### src/rtl/bit_serializer_tx_if.sv
// ---------------------------------------------------------------------------
// bit_serializer_tx_if
// Purpose : bundles the word-side and bit-side handshakes of the
//           bit_serializer_tx so producer, consumer and serializer share one
//           set of wires.
// Signals :
//   din        - parallel word offered by the producer
//   din_valid  - producer has a word on din
//   din_ready  - serializer accepts the word this cycle
//   sout       - current serial bit
//   sout_valid - sout holds a valid bit
//   sout_ready - consumer takes sout this cycle
//   sout_last  - sout is the final bit of its word
// Modports:
//   slave  - the serializer's view (takes words, emits bits)
//   master - the environment's view (producer + consumer)
// ---------------------------------------------------------------------------
interface bit_serializer_tx_if #(
  parameter int WIDTH = 8
);
  logic [WIDTH-1:0] din;
  logic             din_valid;
  logic             din_ready;
  logic             sout;
  logic             sout_valid;
  logic             sout_ready;
  logic             sout_last;

  modport slave (
    input  din, din_valid, sout_ready,
    output din_ready, sout, sout_valid, sout_last
  );

  modport master (
    output din, din_valid, sout_ready,
    input  din_ready, sout, sout_valid, sout_last
  );
endinterface

### src/rtl/bit_serializer_tx.sv
// ---------------------------------------------------------------------------
// bit_serializer_tx
// Purpose : parallel-to-serial transmitter. Takes one WIDTH-bit word over a
//           valid/ready handshake and shifts it out one bit per accepted
//           beat. With LSB_FIRST=1 the stream is the bit-reversed word read
//           MSB-first.
// Ports   :
//   clk         - rising-edge clock
//   rst_n       - asynchronous active-low reset
//   bus         - slave modport: din/din_valid/din_ready on the word side,
//                 sout/sout_valid/sout_ready/sout_last on the bit side
//   o_busy      - a word is in flight (state SHIFT)
//   o_dbg_state - FSM state (0 = IDLE, 1 = SHIFT)
//   o_dbg_cnt   - index of the bit currently presented on sout
//
// Handshake semantics (both sides): a transfer happens at a rising edge
// where valid && ready are both high. A source holding valid may not drop
// or change its data until the transfer; ready may depend combinationally
// on the other side's ready but never on the same side's valid.
// ---------------------------------------------------------------------------
module bit_serializer_tx #(
  parameter int WIDTH     = 8,
  parameter bit LSB_FIRST = 1'b1
) (
  input  logic                     clk,
  input  logic                     rst_n,
  bit_serializer_tx_if.slave       bus,
  output logic                     o_busy,
  output logic                     o_dbg_state,
  output logic [$clog2(WIDTH)-1:0] o_dbg_cnt
);

  localparam int              CW     = $clog2(WIDTH);
  localparam logic [CW-1:0]   C_LAST = CW'(WIDTH - 1);

  typedef enum logic {
    S_IDLE  = 1'b0,
    S_SHIFT = 1'b1
  } state_t;

  state_t           r_state;
  state_t           w_state_nxt;
  logic [WIDTH-1:0] r_shift;
  logic [WIDTH-1:0] w_shift_nxt;
  logic [CW-1:0]    r_cnt;
  logic [CW-1:0]    w_cnt_nxt;

  logic             w_sout_valid;
  logic             w_sout_last;
  logic             w_consume;
  logic             w_din_ready;
  logic             w_accept;

  // All bit-side outputs come straight from registered state.
  assign w_sout_valid = (r_state == S_SHIFT);
  assign w_sout_last  = w_sout_valid && (r_cnt == C_LAST);
  assign w_consume    = w_sout_valid && bus.sout_ready;

  // Ready again in the cycle the final bit leaves, so back-to-back words
  // keep sout_valid high with no bubble.
  assign w_din_ready  = (r_state == S_IDLE) || (w_consume && w_sout_last);
  assign w_accept     = bus.din_valid && w_din_ready;

  always_comb begin
    w_state_nxt = r_state;
    w_shift_nxt = r_shift;
    w_cnt_nxt   = r_cnt;
    case (r_state)
      S_IDLE: begin
        if (w_accept) begin
          w_shift_nxt = bus.din;
          w_cnt_nxt   = '0;
          w_state_nxt = S_SHIFT;
        end
      end
      S_SHIFT: begin
        if (w_consume) begin
          if (w_sout_last) begin
            if (w_accept) begin
              w_shift_nxt = bus.din;
              w_cnt_nxt   = '0;
            end else begin
              // Clear so sout reads 0 while idle.
              w_shift_nxt = '0;
              w_cnt_nxt   = '0;
              w_state_nxt = S_IDLE;
            end
          end else begin
            if (LSB_FIRST) begin
              w_shift_nxt = r_shift >> 1;
            end else begin
              w_shift_nxt = r_shift << 1;
            end
            w_cnt_nxt = r_cnt + 1'b1;
          end
        end
      end
      default: begin
        w_state_nxt = S_IDLE;
        w_shift_nxt = '0;
        w_cnt_nxt   = '0;
      end
    endcase
  end

  always_ff @(posedge clk or negedge rst_n) begin
    if (!rst_n) begin
      r_state <= S_IDLE;
      r_shift <= '0;
      r_cnt   <= '0;
    end else begin
      r_state <= w_state_nxt;
      r_shift <= w_shift_nxt;
      r_cnt   <= w_cnt_nxt;
    end
  end

  assign bus.sout       = LSB_FIRST ? r_shift[0] : r_shift[WIDTH-1];
  assign bus.sout_valid = w_sout_valid;
  assign bus.sout_last  = w_sout_last;
  assign bus.din_ready  = w_din_ready;

  assign o_busy      = (r_state == S_SHIFT);
  assign o_dbg_state = r_state;
  assign o_dbg_cnt   = r_cnt;

endmodule

### src/flat_wrapper.sv
// flat-port wrapper written by rule: the top's interface ports become plain ports
module bit_serializer_tx_flat 
#(
  parameter int WIDTH     = 8,
  parameter bit LSB_FIRST = 1'b1
)
  (clk, rst_n, o_busy, o_dbg_state, o_dbg_cnt, bus_din, bus_din_valid, bus_sout_ready, bus_din_ready, bus_sout, bus_sout_valid, bus_sout_last);
  bit_serializer_tx_if #(.WIDTH(WIDTH)) bus_i ();
  input  logic clk;
  input  logic rst_n;
  output logic o_busy;
  output logic o_dbg_state;
  output logic [$clog2(WIDTH)-1:0] o_dbg_cnt;
  input wire logic [$bits(bus_i.din)-1:0] bus_din;
  input wire logic [$bits(bus_i.din_valid)-1:0] bus_din_valid;
  input wire logic [$bits(bus_i.sout_ready)-1:0] bus_sout_ready;
  output wire logic [$bits(bus_i.din_ready)-1:0] bus_din_ready;
  output wire logic [$bits(bus_i.sout)-1:0] bus_sout;
  output wire logic [$bits(bus_i.sout_valid)-1:0] bus_sout_valid;
  output wire logic [$bits(bus_i.sout_last)-1:0] bus_sout_last;
  assign bus_i.din = bus_din;
  assign bus_i.din_valid = bus_din_valid;
  assign bus_i.sout_ready = bus_sout_ready;
  assign bus_din_ready = bus_i.din_ready;
  assign bus_sout = bus_i.sout;
  assign bus_sout_valid = bus_i.sout_valid;
  assign bus_sout_last = bus_i.sout_last;
  bit_serializer_tx #(.WIDTH(WIDTH), .LSB_FIRST(LSB_FIRST)) u_core (.clk(clk), .rst_n(rst_n), .bus(bus_i), .o_busy(o_busy), .o_dbg_state(o_dbg_state), .o_dbg_cnt(o_dbg_cnt));
endmodule
### config.mk
export PLATFORM = ihp-sg13g2
export DESIGN_NAME = bit_serializer_tx_flat
export DESIGN_NICKNAME = d
export VERILOG_FILES = /design/src/rtl/bit_serializer_tx_if.sv /design/src/rtl/bit_serializer_tx.sv /design/src/flat_wrapper.sv
export SDC_FILE = /design/constraint.sdc
export NUM_CORES = 1
export LEC_CHECK = 0
export BUFFER_PORTS_ARGS = -buffer_cell sg13g2_buf_2
export CORE_AREA = 35 35 98 101
export CTS_CLUSTER_SIZE = 4
export DETAILED_ROUTE_END_ITERATION = 7
export DIE_AREA = 0 0 133 136
export HOLD_SLACK_MARGIN = 0.1
export PLACE_DENSITY = 0.53
export SLEW_MARGIN = 20
export SYNTH_ARGS = -nofsm -noshare
export SYNTH_HDL_FRONTEND = slang
export SYNTH_SLANG_ARGS = --single-unit
### constraint.sdc
create_clock -name clk -period 0.8 [get_ports clk]
set_input_delay 0.16 -clock clk [delete_from_list [all_inputs] [get_ports clk]]
set_output_delay 0.16 -clock clk [all_outputs]
set_load 0.01 [all_outputs]
==> results of run 1 <==
[layout make-up]
type	instances	area share, %
multi-input cells	55	33.1
inverters	10	3.28
flip-flops and latches	12	35.7
clock buffers	3	1.64
repair buffers	39	26.2
[per-layer routing]
layer,share of wire (%),vias up,track usage [%]
Metal4,0,0,0
Metal3,46,0,3.89
Metal2,54,291,4.97
Metal1,-,357,-
Metal5,0,-,0
[synthesized netlist by cell type]
library cell	count	area share (%)
a22oi_1	1	0.84
o21ai_1	11	7.7
and2_1	8	5.6
nand4_1	7	5.9
nand2b_2	2	2.3
nand3_1	9	6.3
buf_4	1	1.1
inv_1	10	4.2
buf_2	2	1.4
or2_1	7	4.9
buf_8	2	3.7
dfrbpq_1	12	46
mux2_1	1	1.4
xor2_1	3	3.4
nand2_1	3	1.7
buf_1	3	1.7
and4_1	1	1.1
nor2_1	2	1.1
[flip-flops by register name, summed over array words and instances (netlist names)]
| register | cells |
|---|---|
| u_core.r_shift | 8 |
| u_core.o_dbg_cnt | 3 |
| u_core.bus.sout_valid | 1 |
[how the worst min path moves through the flow]
stage / to / slack (ns) / cells past startpoint
global route: u_core.o_dbg_cnt[0] / 0.19 / 1
floorplan: u_core.bus.sout_valid / 0.26 / 0
CTS: u_core.bus.sout_valid / 0.20 / 1
global placement: u_core.r_shift[7] / 0.29 / 2
detailed placement: u_core.r_shift[7] / 0.29 / 2
finish: u_core.o_dbg_cnt[0] / 0.20 / 1
[cell usage in the layout, fill, tap and decap left out, drive strengths merged]
master  count
or2         7
a22oi       1
nand2b      2
and4        1
and2        8
nand4       7
nand2       3
nand3       9
buf        42
xor2        3
dfrbpq     12
inv        10
o21ai      11
nor2        2
mux2        1
[what timing repair did]
| action | CTS | global route |
|---|---|---|
| resized for setup | 12 | 5 |
| pin swaps | 2 | 12 |
| setup buffers | 4 | 3 |
| hold buffers | 0 | 0 |
| hold endpoints to repair | 0 | 0 |
| gates cloned | 0 | 0 |
| endpoints found under the setup margin | 6 | 15 |
[cell families (layout without fill, tap and decap cells)]
group                     after synthesis  count (layout)
AOI/OAI and AO/OA                      12              12
xor gates and xnor gates                3               3
DFF                                    12              12
and+or+nand+nor                        39              39
buffers and inverters                  18              52
muxes                                   1               1
[through the flow]
stage / cell area, sq um / total power, mW / TNS [ns] / hold WS [ns] / instances
6_report: 1660 / 2.33 / -0.458 / 0.203 / 119
5_1_grt: 1660 / 2.46 / -1.19 / 0.191 / 119
4_1_cts: 1610 / 2.27 / -0.203 / 0.203 / 118
3_5_place_dp: 1500 / 1.97 / 0 / 0.289 / 111
3_3_place_gp: 1500 / 1.97 / 0 / 0.287 / 111
2_1_floorplan: 1290 / 1.67 / 0 / 0.257 / 85
[power by group through the flow]
| stage | clock (mW) | combinational, mW | sequential, mW |
|---|---|---|---|
| floorplan | 0 | 0.379 | 1.29 |
| global route | 0.221 | 0.961 | 1.28 |
| CTS | 0.202 | 0.807 | 1.26 |
| finish | 0.194 | 0.879 | 1.26 |
| detailed placement | 0 | 0.699 | 1.27 |
| global placement | 0 | 0.693 | 1.28 |
==> implementation parameters, run 1 <==
Parameter                              Value

Run status
  Outcome ... complete, but fails checks
  Failing checks ... setup timing

Yosys
  Summed instance area of the synthesized netlist ... 1290 sq um
  Simple-gate area share of the yosys netlist ... 29.0%
  Synth cell types ... 18
  Combinational family with the most area after synthesis ... simple AND/OR/NAND/NOR gates
  Sequential element share of the synthesized area ... 45.6%
  Post-synthesis mux area share ... 1.41%
  Post-synth net total ... 97
  Syn_area_per_cell ... 15.2 sq um
  Count of synthesis-stage warnings from yosys ... 1
  Synthesized netlist cell count ... 85
  Post-synthesis sequential element count ... 12
  Synthesized-area fraction occupied by ao, oa, aoi and oai cells ... 8.58%
  Xor and xnor area share after synthesis ... 3.38%

STA
  Transition time at the pin with the least slew margin ... 0.143 ns
  Count of final setup violators ... 10
  Number of max-slew violations in the final report ... 0
  Crit path setup slack, layout ... -0.0846 ns
  Maximum frequency from static timing analysis ... 1130 MHz
  Max-fanout violation count ... 0
  Worst-case clock skew ... 0.00238 ns
  RSZ-0062 raised after global routing ... true
  Minimum clock period ... 0.885 ns
  Slew headroom ... 94.3%
  Post-route fraction of the period consumed by the critical path ... 111%
  Fin. Hold Viols ... 0

Route
  Detail-routed via count per cell ... 5.45
  Metal2 wire length ... 1540 microns
  Total wirelength of the detailed-routed design ... 2860 microns
  Number of violations reported at the end of detailed-routing iteration 0 ... 21
  Detail-routed net length per standard cell ... 24.0 microns
  Routed Antenna Nets ... 0
  Sum of Metal4 wire segment lengths after detailed routing ... 0 microns
  Vias after detailed routing ... 648
  Metal3 WL ... 1310 microns
  Remaining design rule violation count ... 0
  Number of optimization iterations in the first detailed-route pass ... 3

Die
  Die height ... 136 microns
  Placeable core region ... 3800 sq um
  Effective utilization at floorplan ... 33.9%
  Total die area ... 18,100 sq um
  Well-Tap Cells ... 0
  I/O pins ... 21
  Row count ... 16
  Die extent in x ... 133 microns

Place
  GPL Wtd Cong ... 0.504
  Worst Setup Slack post-DPL ... 0.00725 ns
  Input/output buffers ... 20
  Post-DP HPWL ... 2320 microns

Pwr
  Cell area power density ... 1400 nW/um^2
  Combinational share of power ... 37.7%
  Sequential fraction of design power ... 54.0%
  Power Internal ... 1.74 mW
  Leakage component of the power ... 142 nW
  Part of the power in the clock network ... 8.3%
  Switching pwr ... 588 uW
  IR Drop Worst-Case VDD ... 9.13 mV
  Switching part of the total ... 25.2%

CTS
  Maximum clock insertion buffer count ... 2
  Worst-Skew Late Latency ... 0.17 ns
  CTS root buffer ... buf_2
  Total CTS buffers ... 3
  Number of clock sinks seen by CTS ... 12
  Clk pin slew, worst setup/hold paths ... 0.07 ns
  TritonCTS clock tree ... built
  Number of H-tree branching levels ... 1

Worst setup path
  CP Launch Point ... u_core.o_dbg_cnt[0]
  Crit path DAT ... 0.72 ns
  Cell count of the worst reg-to-reg path ... 6
  Critical setup path kind ... flop to output port
  Critical path required time ... 0.64 ns
  Top fanout value on the critical path ... 3
  Count of cell instances traversed by the critical path ... 4
  Category of cells accounting for the largest share of critical-path delay ... flip-flops
  Reg2Reg Setup Slack ... -0.06 ns
  Worst Path Buf+Inv ... 2
  Crit path to ... bus_sout_last
  RR Endpoint ... u_core.r_shift[3]
  Worst setup EP type ... output port
  Critical path, cell by cell ... nand3_1 > buf_8 > nor2_2 > buf_2
  Worst flop-to-flop path startpoint ... u_core.o_dbg_cnt[1]
  Element type at the critical path start ... flop
  Crit path largest cell delay ... 0.21 ns
  Worst-path cell with the longest stage delay ... dfrbpq_2

Global route
  Via count of the first global-routing pass ... 629
  Number of antenna violations at the first check in global routing ... 0
  Global-route wire length before repair ... 4230 microns
  Total GRT Usage ... 2.19%
  Global-route congestion overflow total ... 0
  Pin count of the biggest net entering global routing ... 9

Cells and area
  Flip-flop and latch area ... 593 sq um
  Proportion of layout cells with a drive suffix above 1 ... 32.8%
  Area growth from synthesis to layout ... 28.7%
  Multi-input gate area in the final layout ... 550 sq um
  Filler Cells Inserted ... 252
  Final core utilization ... 43.7%
  Inserted Diodes ... 0
  Count of nets after finishing ... 133

Min path
  Path type of the worst min-delay path ... input pin to async pin

Flow run
  Number of violations of the max-capacitance limit ... 0
Note: power is estimated with default switching activity, not from simulation.
==> inputs of run 2 (changes only) <==
Settings changed: CORE_AREA 35 35 98 101 to unset, CORE_MARGIN set to 35, CORE_UTILIZATION set to 23, DIE_AREA 0 0 133 136 to unset, PLACE_DENSITY 0.53 to 0.4.
==> run 2 against run 1 <==
The run still ends with setup timing unresolved. Clock power rose by 41%. Register-to-register slack hardly changed. Critical path depth is the same. Die area is 16% higher. Fmax down 0.98%. Critical path type unchanged. Critical endpoint unchanged. Largest power group unchanged.
==> implementation parameters, run 2 (same netlist as run 1, synthesis figures left out) <==
Parameter                              Value

Worst setup path
  Worst flop-to-flop path startpoint ... u_core.o_dbg_cnt[1]
  Worst setup EP type ... output port
  CP Launch Point ... u_core.o_dbg_cnt[1]
  Reg2Reg Setup Slack ... -0.07 ns (about the same)
  Element type at the critical path start ... flop
  Crit path DAT ... 0.73 ns (about the same)
  Critical setup path kind ... flop to output port
  Critical path required time ... 0.64 ns (about the same)
  Crit path to ... bus_sout_last
  RR Endpoint ... u_core.o_dbg_cnt[2]
  Top fanout value on the critical path ... 3 (unchanged)
  Cell count of the worst reg-to-reg path ... 6 (unchanged)

STA
  Fin. Hold Viols ... 0 (unchanged)
  Maximum frequency from static timing analysis ... 1120 MHz (-0.98%)
  Max-fanout violation count ... 0 (unchanged)
  Worst-case clock skew ... 0.00176 ns (-0.000625 ns)
  Number of max-slew violations in the final report ... 0 (unchanged)
  Count of final setup violators ... 12 (+2)
  Crit path setup slack, layout ... -0.0933 ns (-0.00873 ns)
  RSZ-0062 raised after global routing ... true
  Minimum clock period ... 0.893 ns (+0.00873 ns)
  Slew headroom ... 93.2% (-1.1 points)
  Transition time at the pin with the least slew margin ... 0.171 ns (+0.0285 ns)
  Post-route fraction of the period consumed by the critical path ... 112% (+1.1 points)

Route
  Detail-routed net length per standard cell ... 27.4 microns (+14%)
  Routed Antenna Nets ... 0 (unchanged)
  Remaining design rule violation count ... 0 (unchanged)
  Total wirelength of the detailed-routed design ... 3450 microns (+21%)
  Vias after detailed routing ... 708 (+9.3%)
  Detail-routed via count per cell ... 5.62 (+3.2%)
  Number of optimization iterations in the first detailed-route pass ... 3 (unchanged)
  Number of violations reported at the end of detailed-routing iteration 0 ... 38 (+81%)

Global route
  Global-route congestion overflow total ... 0 (unchanged)
  Via count of the first global-routing pass ... 751 (+19%)
  Number of antenna violations at the first check in global routing ... 0 (unchanged)
  Total GRT Usage ... 2.18% (-0.0040 points)
  Pin count of the biggest net entering global routing ... 9 (unchanged)
  Global-route wire length before repair ... 5160 microns (+22%)

Pwr
  Leakage component of the power ... 233 nW (+64%)
  IR Drop Worst-Case VDD ... 8.17 mV (-10%)
  Cell area power density ... 1500 nW/um^2 (+6.7%)

Die
  Row count ... 19 (+3)
  Die height ... 145 microns (+6.5%)
  Total die area ... 21,000 sq um (+16%)
  Placeable core region ... 5340 sq um (+41%)
  Die extent in x ... 145 microns (+8.9%)
  Well-Tap Cells ... 0 (unchanged)
  Effective utilization at floorplan ... 24.1% (-9.8 points)
  I/O pins ... 21 (unchanged)

Cells and area
  Design Area, Final ... 1770 sq um (+6.6%)
  Leading cell types in the layout, fill and taps excluded ... buf_2, buf_1, o21ai_1
  Leading cell type in the layout, fill and taps excluded ... buf_2
  Post-route insts no fill ... 126 (+5.9%)
  Largest register by flop count ... u_core.r_shift
  Area growth from synthesis to layout ... 37.1%
  Proportion of layout cells with a drive suffix above 1 ... 34.1% (+1.4 points)
  Count of nets after finishing ... 140 (+5.3%)
  Inserted Diodes ... 0 (unchanged)
  Max reg flops ... 8 (unchanged)

Place
  Input/output buffers ... 20 (unchanged)
  Placed Area ... 1540 sq um (+2.2%)
  Post-DP HPWL ... 2560 microns (+10%)
  GPL Wtd Cong ... 0.478 (-5.2%)
  # placed instances ... 113 (+1.8%)

Min path
  Min-delay src ... bus_din[7]
  Path type of the worst min-delay path ... input pin to flop

Run status
  Failing checks ... setup timing
  Outcome ... complete, but fails checks

CTS
  Number of clock sinks seen by CTS ... 12 (unchanged)
  Hold buffers post-CTS ... 0 (unchanged)
  Worst-Skew Late Latency ... 0.17 ns (about the same)
  Clk pin slew, worst setup/hold paths ... 0.05 ns (-0.02 ns)
  Number of H-tree branching levels ... 1 (unchanged)
  Total CTS buffers ... 3 (unchanged)
  TritonCTS clock tree ... built
  Maximum clock insertion buffer count ... 2 (unchanged)
  CTS root buffer ... buf_4

Flow run
  Number of violations of the max-capacitance limit ... 0 (unchanged)
-- run 2: cell count changes in the layout (fill, tap and decap cells not counted), sizes merged --
cell	change
buf	+7
-- run 2: final cells by class --
| type | count | area [sq um] |
|---|---|---|
| clock buffers | 3 | 43.5 |
| fillers | 372 | 3570 |
| inverters | 10 | 54.4 |
| multi-input cells | 55 | 553 |
| flip-flops and latches | 12 | 593 |
| repair buffers | 46 | 524 |
-- run 2: worst max-delay path, cell delays in order, from the launching register on --
cell and delay, ns:
dfrbpq_2 0.20, nand3_1 0.13, buf_8 0.11, nor2_2 0.04, buf_2 0.09
-- run 2: worst min path at each step --
stage	slack [ns]	end	depth (start not counted)
after floorplan	0.26	u_core.bus.sout_valid	0
after global placement	0.29	u_core.r_shift[7]	2
final	0.23	u_core.r_shift[7]	4
after global routing	0.24	u_core.r_shift[7]	4
after detailed placement	0.29	u_core.r_shift[7]	2
after CTS	0.22	u_core.r_shift[7]	4
-- run 2: layer usage --
layer   global-route usage (%)  vias up  wire (microns)
Metal4                       0        0              26
Metal1                       -      377               -
Metal3                    3.18        6            1280
Metal5                       0        -               0
Metal2                    5.83      325            2140
-- run 2: report_power, final --
group,internal (mW),switching (mW)
Combinational,0.660,0.458
Clock,0.138,0.134
Sequential,1.17,0.0873
-- run 2: repair_timing --
action                     CTS  global route
setup endpoints to repair    6            18
setup buffers                5             5
pin swaps                    2             4
resized for setup            7            13
-- run 2: per-stage QoR --
stage	util (%)	setup TNS (ns)	setup WS (ns)	hold slack, ns	power [mW]
global route	33.1	-1.39	-0.155	0.237	2.79
finish	33.1	-0.654	-0.0933	0.229	2.65
floorplan	-	0	0.0291	0.257	1.67
detailed placement	28.8	-0.0265	-0.0243	0.290	2.01
global placement	28.8	-0.00534	-0.00534	0.288	2.01
CTS	30.8	-0.620	-0.103	0.220	2.38
==> inputs of run 3 (changes only) <==
Settings changed: GPL_TIMING_DRIVEN set to 0, PLACE_DENSITY 0.4 to 0.45.
==> run 3 against run 2 <==
The run still ends with setup timing unresolved. Register-to-register slack improved by 0.03 ns. Critical path depth down 1. Combinational power down 11%. Worst hold slack better by 0.016 ns. Global-route usage about the same. Clock power about the same. Largest cell class unchanged.
==> implementation parameters, run 3 (same netlist as run 1, synthesis figures left out) <==
Parameter                              Value

Run status
  Outcome ... complete, but fails checks
  Failing checks ... setup timing

Place
  Input/output buffers ... 20 (unchanged)
  GPL Wtd Cong ... 0.495 (+3.6%)
  Worst Setup Slack post-DPL ... -0.314 ns (-0.290 ns)
  Post-DP HPWL ... 2580 microns (+0.59%)

Pwr
  Part of the power in the clock network ... 10.8% (+0.5 points)
  Combinational share of power ... 39.2% (-3.0 points)
  Switching part of the total ... 25.3% (-0.36 points)
  Switching pwr ... 639 uW (-5.9%)
  Sequential fraction of design power ... 50.0% (+2.5 points)
  Power Internal ... 1.89 mW (-4.1%)
  Leakage component of the power ... 231 nW (-0.85%)
  IR Drop Worst-Case VDD ... 10.7 mV (+31%)
  Cell area power density ... 1420 nW/um^2 (-5.0%)

Min path
  Path type of the worst min-delay path ... input pin to flop

Global route
  Total GRT Usage ... 2.15% (-0.037 points)
  Via count of the first global-routing pass ... 713 (-5.1%)
  Number of antenna violations at the first check in global routing ... 0 (unchanged)
  Pin count of the biggest net entering global routing ... 9 (unchanged)
  Global-route congestion overflow total ... 0 (unchanged)
  Global-route wire length before repair ... 4960 microns (-3.8%)

STA
  Post-route fraction of the period consumed by the critical path ... 117% (+5.0 points)
  Slew headroom ... 89.9% (-3.3 points)
  Transition time at the pin with the least slew margin ... 0.254 ns (+0.0824 ns)
  Maximum frequency from static timing analysis ... 1070 MHz (-4.3%)
  Number of max-slew violations in the final report ... 0 (unchanged)
  Max-fanout violation count ... 0 (unchanged)
  Worst-case clock skew ... 0.00298 ns (+0.00122 ns)
  Crit path setup slack, layout ... -0.133 ns (-0.0397 ns)
  RSZ-0062 raised after global routing ... true
  Minimum clock period ... 0.933 ns (+0.0397 ns)
  Fin. Hold Viols ... 0 (unchanged)
  Fin Setup TNS ... -0.375 ns (+0.279 ns)
  Count of final setup violators ... 9 (-3)

Cells and area
  Proportion of layout cells with a drive suffix above 1 ... 36.8% (+2.7 points)
  Filler Cells Inserted ... 376 (+1.1%)
  Area growth from synthesis to layout ... 37.7%
  Max reg flops ... 8 (unchanged)
  Largest register by flop count ... u_core.r_shift
  Leading cell types in the layout, fill and taps excluded ... buf_2, o21ai_1, buf_1
  Inserted Diodes ... 0 (unchanged)
  Count of nets after finishing ... 139 (-0.71%)
  Leading cell type in the layout, fill and taps excluded ... buf_2

Die
  Die height ... 145 microns (unchanged)
  Well-Tap Cells ... 0 (unchanged)
  I/O pins ... 21 (unchanged)
  Total die area ... 21,000 sq um (unchanged)
  Row count ... 19 (unchanged)
  Die extent in x ... 145 microns (unchanged)
  Effective utilization at floorplan ... 24.1% (unchanged)
  Placeable core region ... 5340 sq um (unchanged)

Worst setup path
  Critical path required time ... 0.64 ns (about the same)
  Critical setup path kind ... flop to output port
  Worst setup EP type ... output port
  Top fanout value on the critical path ... 3 (unchanged)
  Worst-path cell with the longest stage delay ... and4_2
  Element type at the critical path start ... flop
  Crit path DAT ... 0.77 ns (+0.04 ns)
  Cell count of the worst reg-to-reg path ... 5 (-1)
  Worst Path Buf+Inv ... 1 (-1)
  Critical path, cell by cell ... and4_2 > nand2b_2 > buf_8
  Category of cells accounting for the largest share of critical-path delay ... simple AND/OR/NAND/NOR gates
  RR Endpoint ... u_core.r_shift[7]
  Crit path to ... bus_din_ready
  Worst flop-to-flop path startpoint ... u_core.o_dbg_cnt[0]
  Reg2Reg Setup Slack ... -0.04 ns (+0.03 ns)
  CP Launch Point ... u_core.o_dbg_cnt[0]
  Count of cell instances traversed by the critical path ... 3 (-1)
  Crit path largest cell delay ... 0.21 ns (about the same)

Route
  Routed Antenna Nets ... 0 (unchanged)
  Detail-routed via count per cell ... 5.48 (-2.5%)
  Vias after detailed routing ... 685 (-3.2%)
  Detail-routed net length per standard cell ... 26.8 microns (-2.0%)
  Total wirelength of the detailed-routed design ... 3350 microns (-2.8%)
  Number of violations reported at the end of detailed-routing iteration 0 ... 23 (-39%)
  Remaining design rule violation count ... 0 (unchanged)
  Number of optimization iterations in the first detailed-route pass ... 3 (unchanged)

CTS
  Total CTS buffers ... 3 (unchanged)
  CTS root buffer ... buf_4
  Worst-Skew Late Latency ... 0.17 ns (about the same)
  Number of clock sinks seen by CTS ... 12 (unchanged)
  TritonCTS clock tree ... built
  Number of H-tree branching levels ... 1 (unchanged)
  Clk pin slew, worst setup/hold paths ... 0.05 ns (about the same)
  Maximum clock insertion buffer count ... 2 (unchanged)

Flow run
  Number of violations of the max-capacitance limit ... 0 (unchanged)
-- run 3: cell count changes in the layout (fill, tap and decap cells not counted), sizes merged --
cell / change
buf: -1
-- run 3: how the worst min path moves through the flow --
stage / to / startpoint / slack [ns] / depth (start not counted)
after detailed placement: u_core.r_shift[7] / u_core.r_shift[7] / 0.29 / 2
final: u_core.r_shift[7] / bus_din[7] / 0.25 / 4
after CTS: u_core.r_shift[7] / bus_din[7] / 0.23 / 4
after global routing: u_core.r_shift[7] / bus_din[7] / 0.24 / 4
after global placement: u_core.r_shift[7] / u_core.r_shift[7] / 0.29 / 2
after floorplan: u_core.bus.sout_valid / rst_n / 0.26 / 0
-- run 3: worst register-to-register path: stages (launching register included) --
cell and delay, ns:
dfrbpq_2 0.20, and4_2 0.21, buf_1 0.10, buf_8 0.08, o21ai_1 0.06, o21ai_1 0.05
-- run 3: metal layers --
metal / wire length (microns) / vias to the layer above / global-route usage (%)
Metal5: 0 / - / 0
Metal4: 0 / 0 / 0
Metal3: 1670 / 0 / 4.02
Metal2: 1680 / 311 / 4.61
Metal1: - / 374 / -
-- run 3: repair_timing --
item | CTS | global route
hold buffers | 0 | 0
pin swaps | 1 | 5
resized for setup | 21 | 13
setup buffers | 9 | 6
setup endpoints to repair | 14 | 16
-- run 3: per-stage QoR --
step           total power [mW]  area (sq um)  instances  util [%]  hold WS, ns
3_3_place_gp               1.92          1470        105      27.5        0.292
4_1_cts                    2.40          1690        123      31.7        0.232
5_1_grt                    2.68          1780        125      33.2        0.237
3_5_place_dp               1.95          1520        112      28.5        0.293
2_1_floorplan              1.67          1290         85         -        0.257
6_report                   2.53          1780        125      33.2        0.245
-- run 3: area by class of cell --
cell class                 instances  area (sq um)  area share [%]
sequential                        12           595            33.5
multi-input combinational         55           553            31.2
inverter                          10          54.4            3.06
timing repair buffer              38           430            24.2
clock buffer                       3          43.5            2.45
buffer                             7          99.8            5.62
-- run 3: power by group through the flow --
stage          Clock [mW]  Combinational, mW  Sequential [mW]
2_1_floorplan           0              0.379             1.29
3_3_place_gp            0              0.627             1.30
3_5_place_dp            0              0.643             1.31
4_1_cts             0.283              0.866             1.25
5_1_grt             0.302               1.09             1.28
6_report            0.273              0.992             1.26
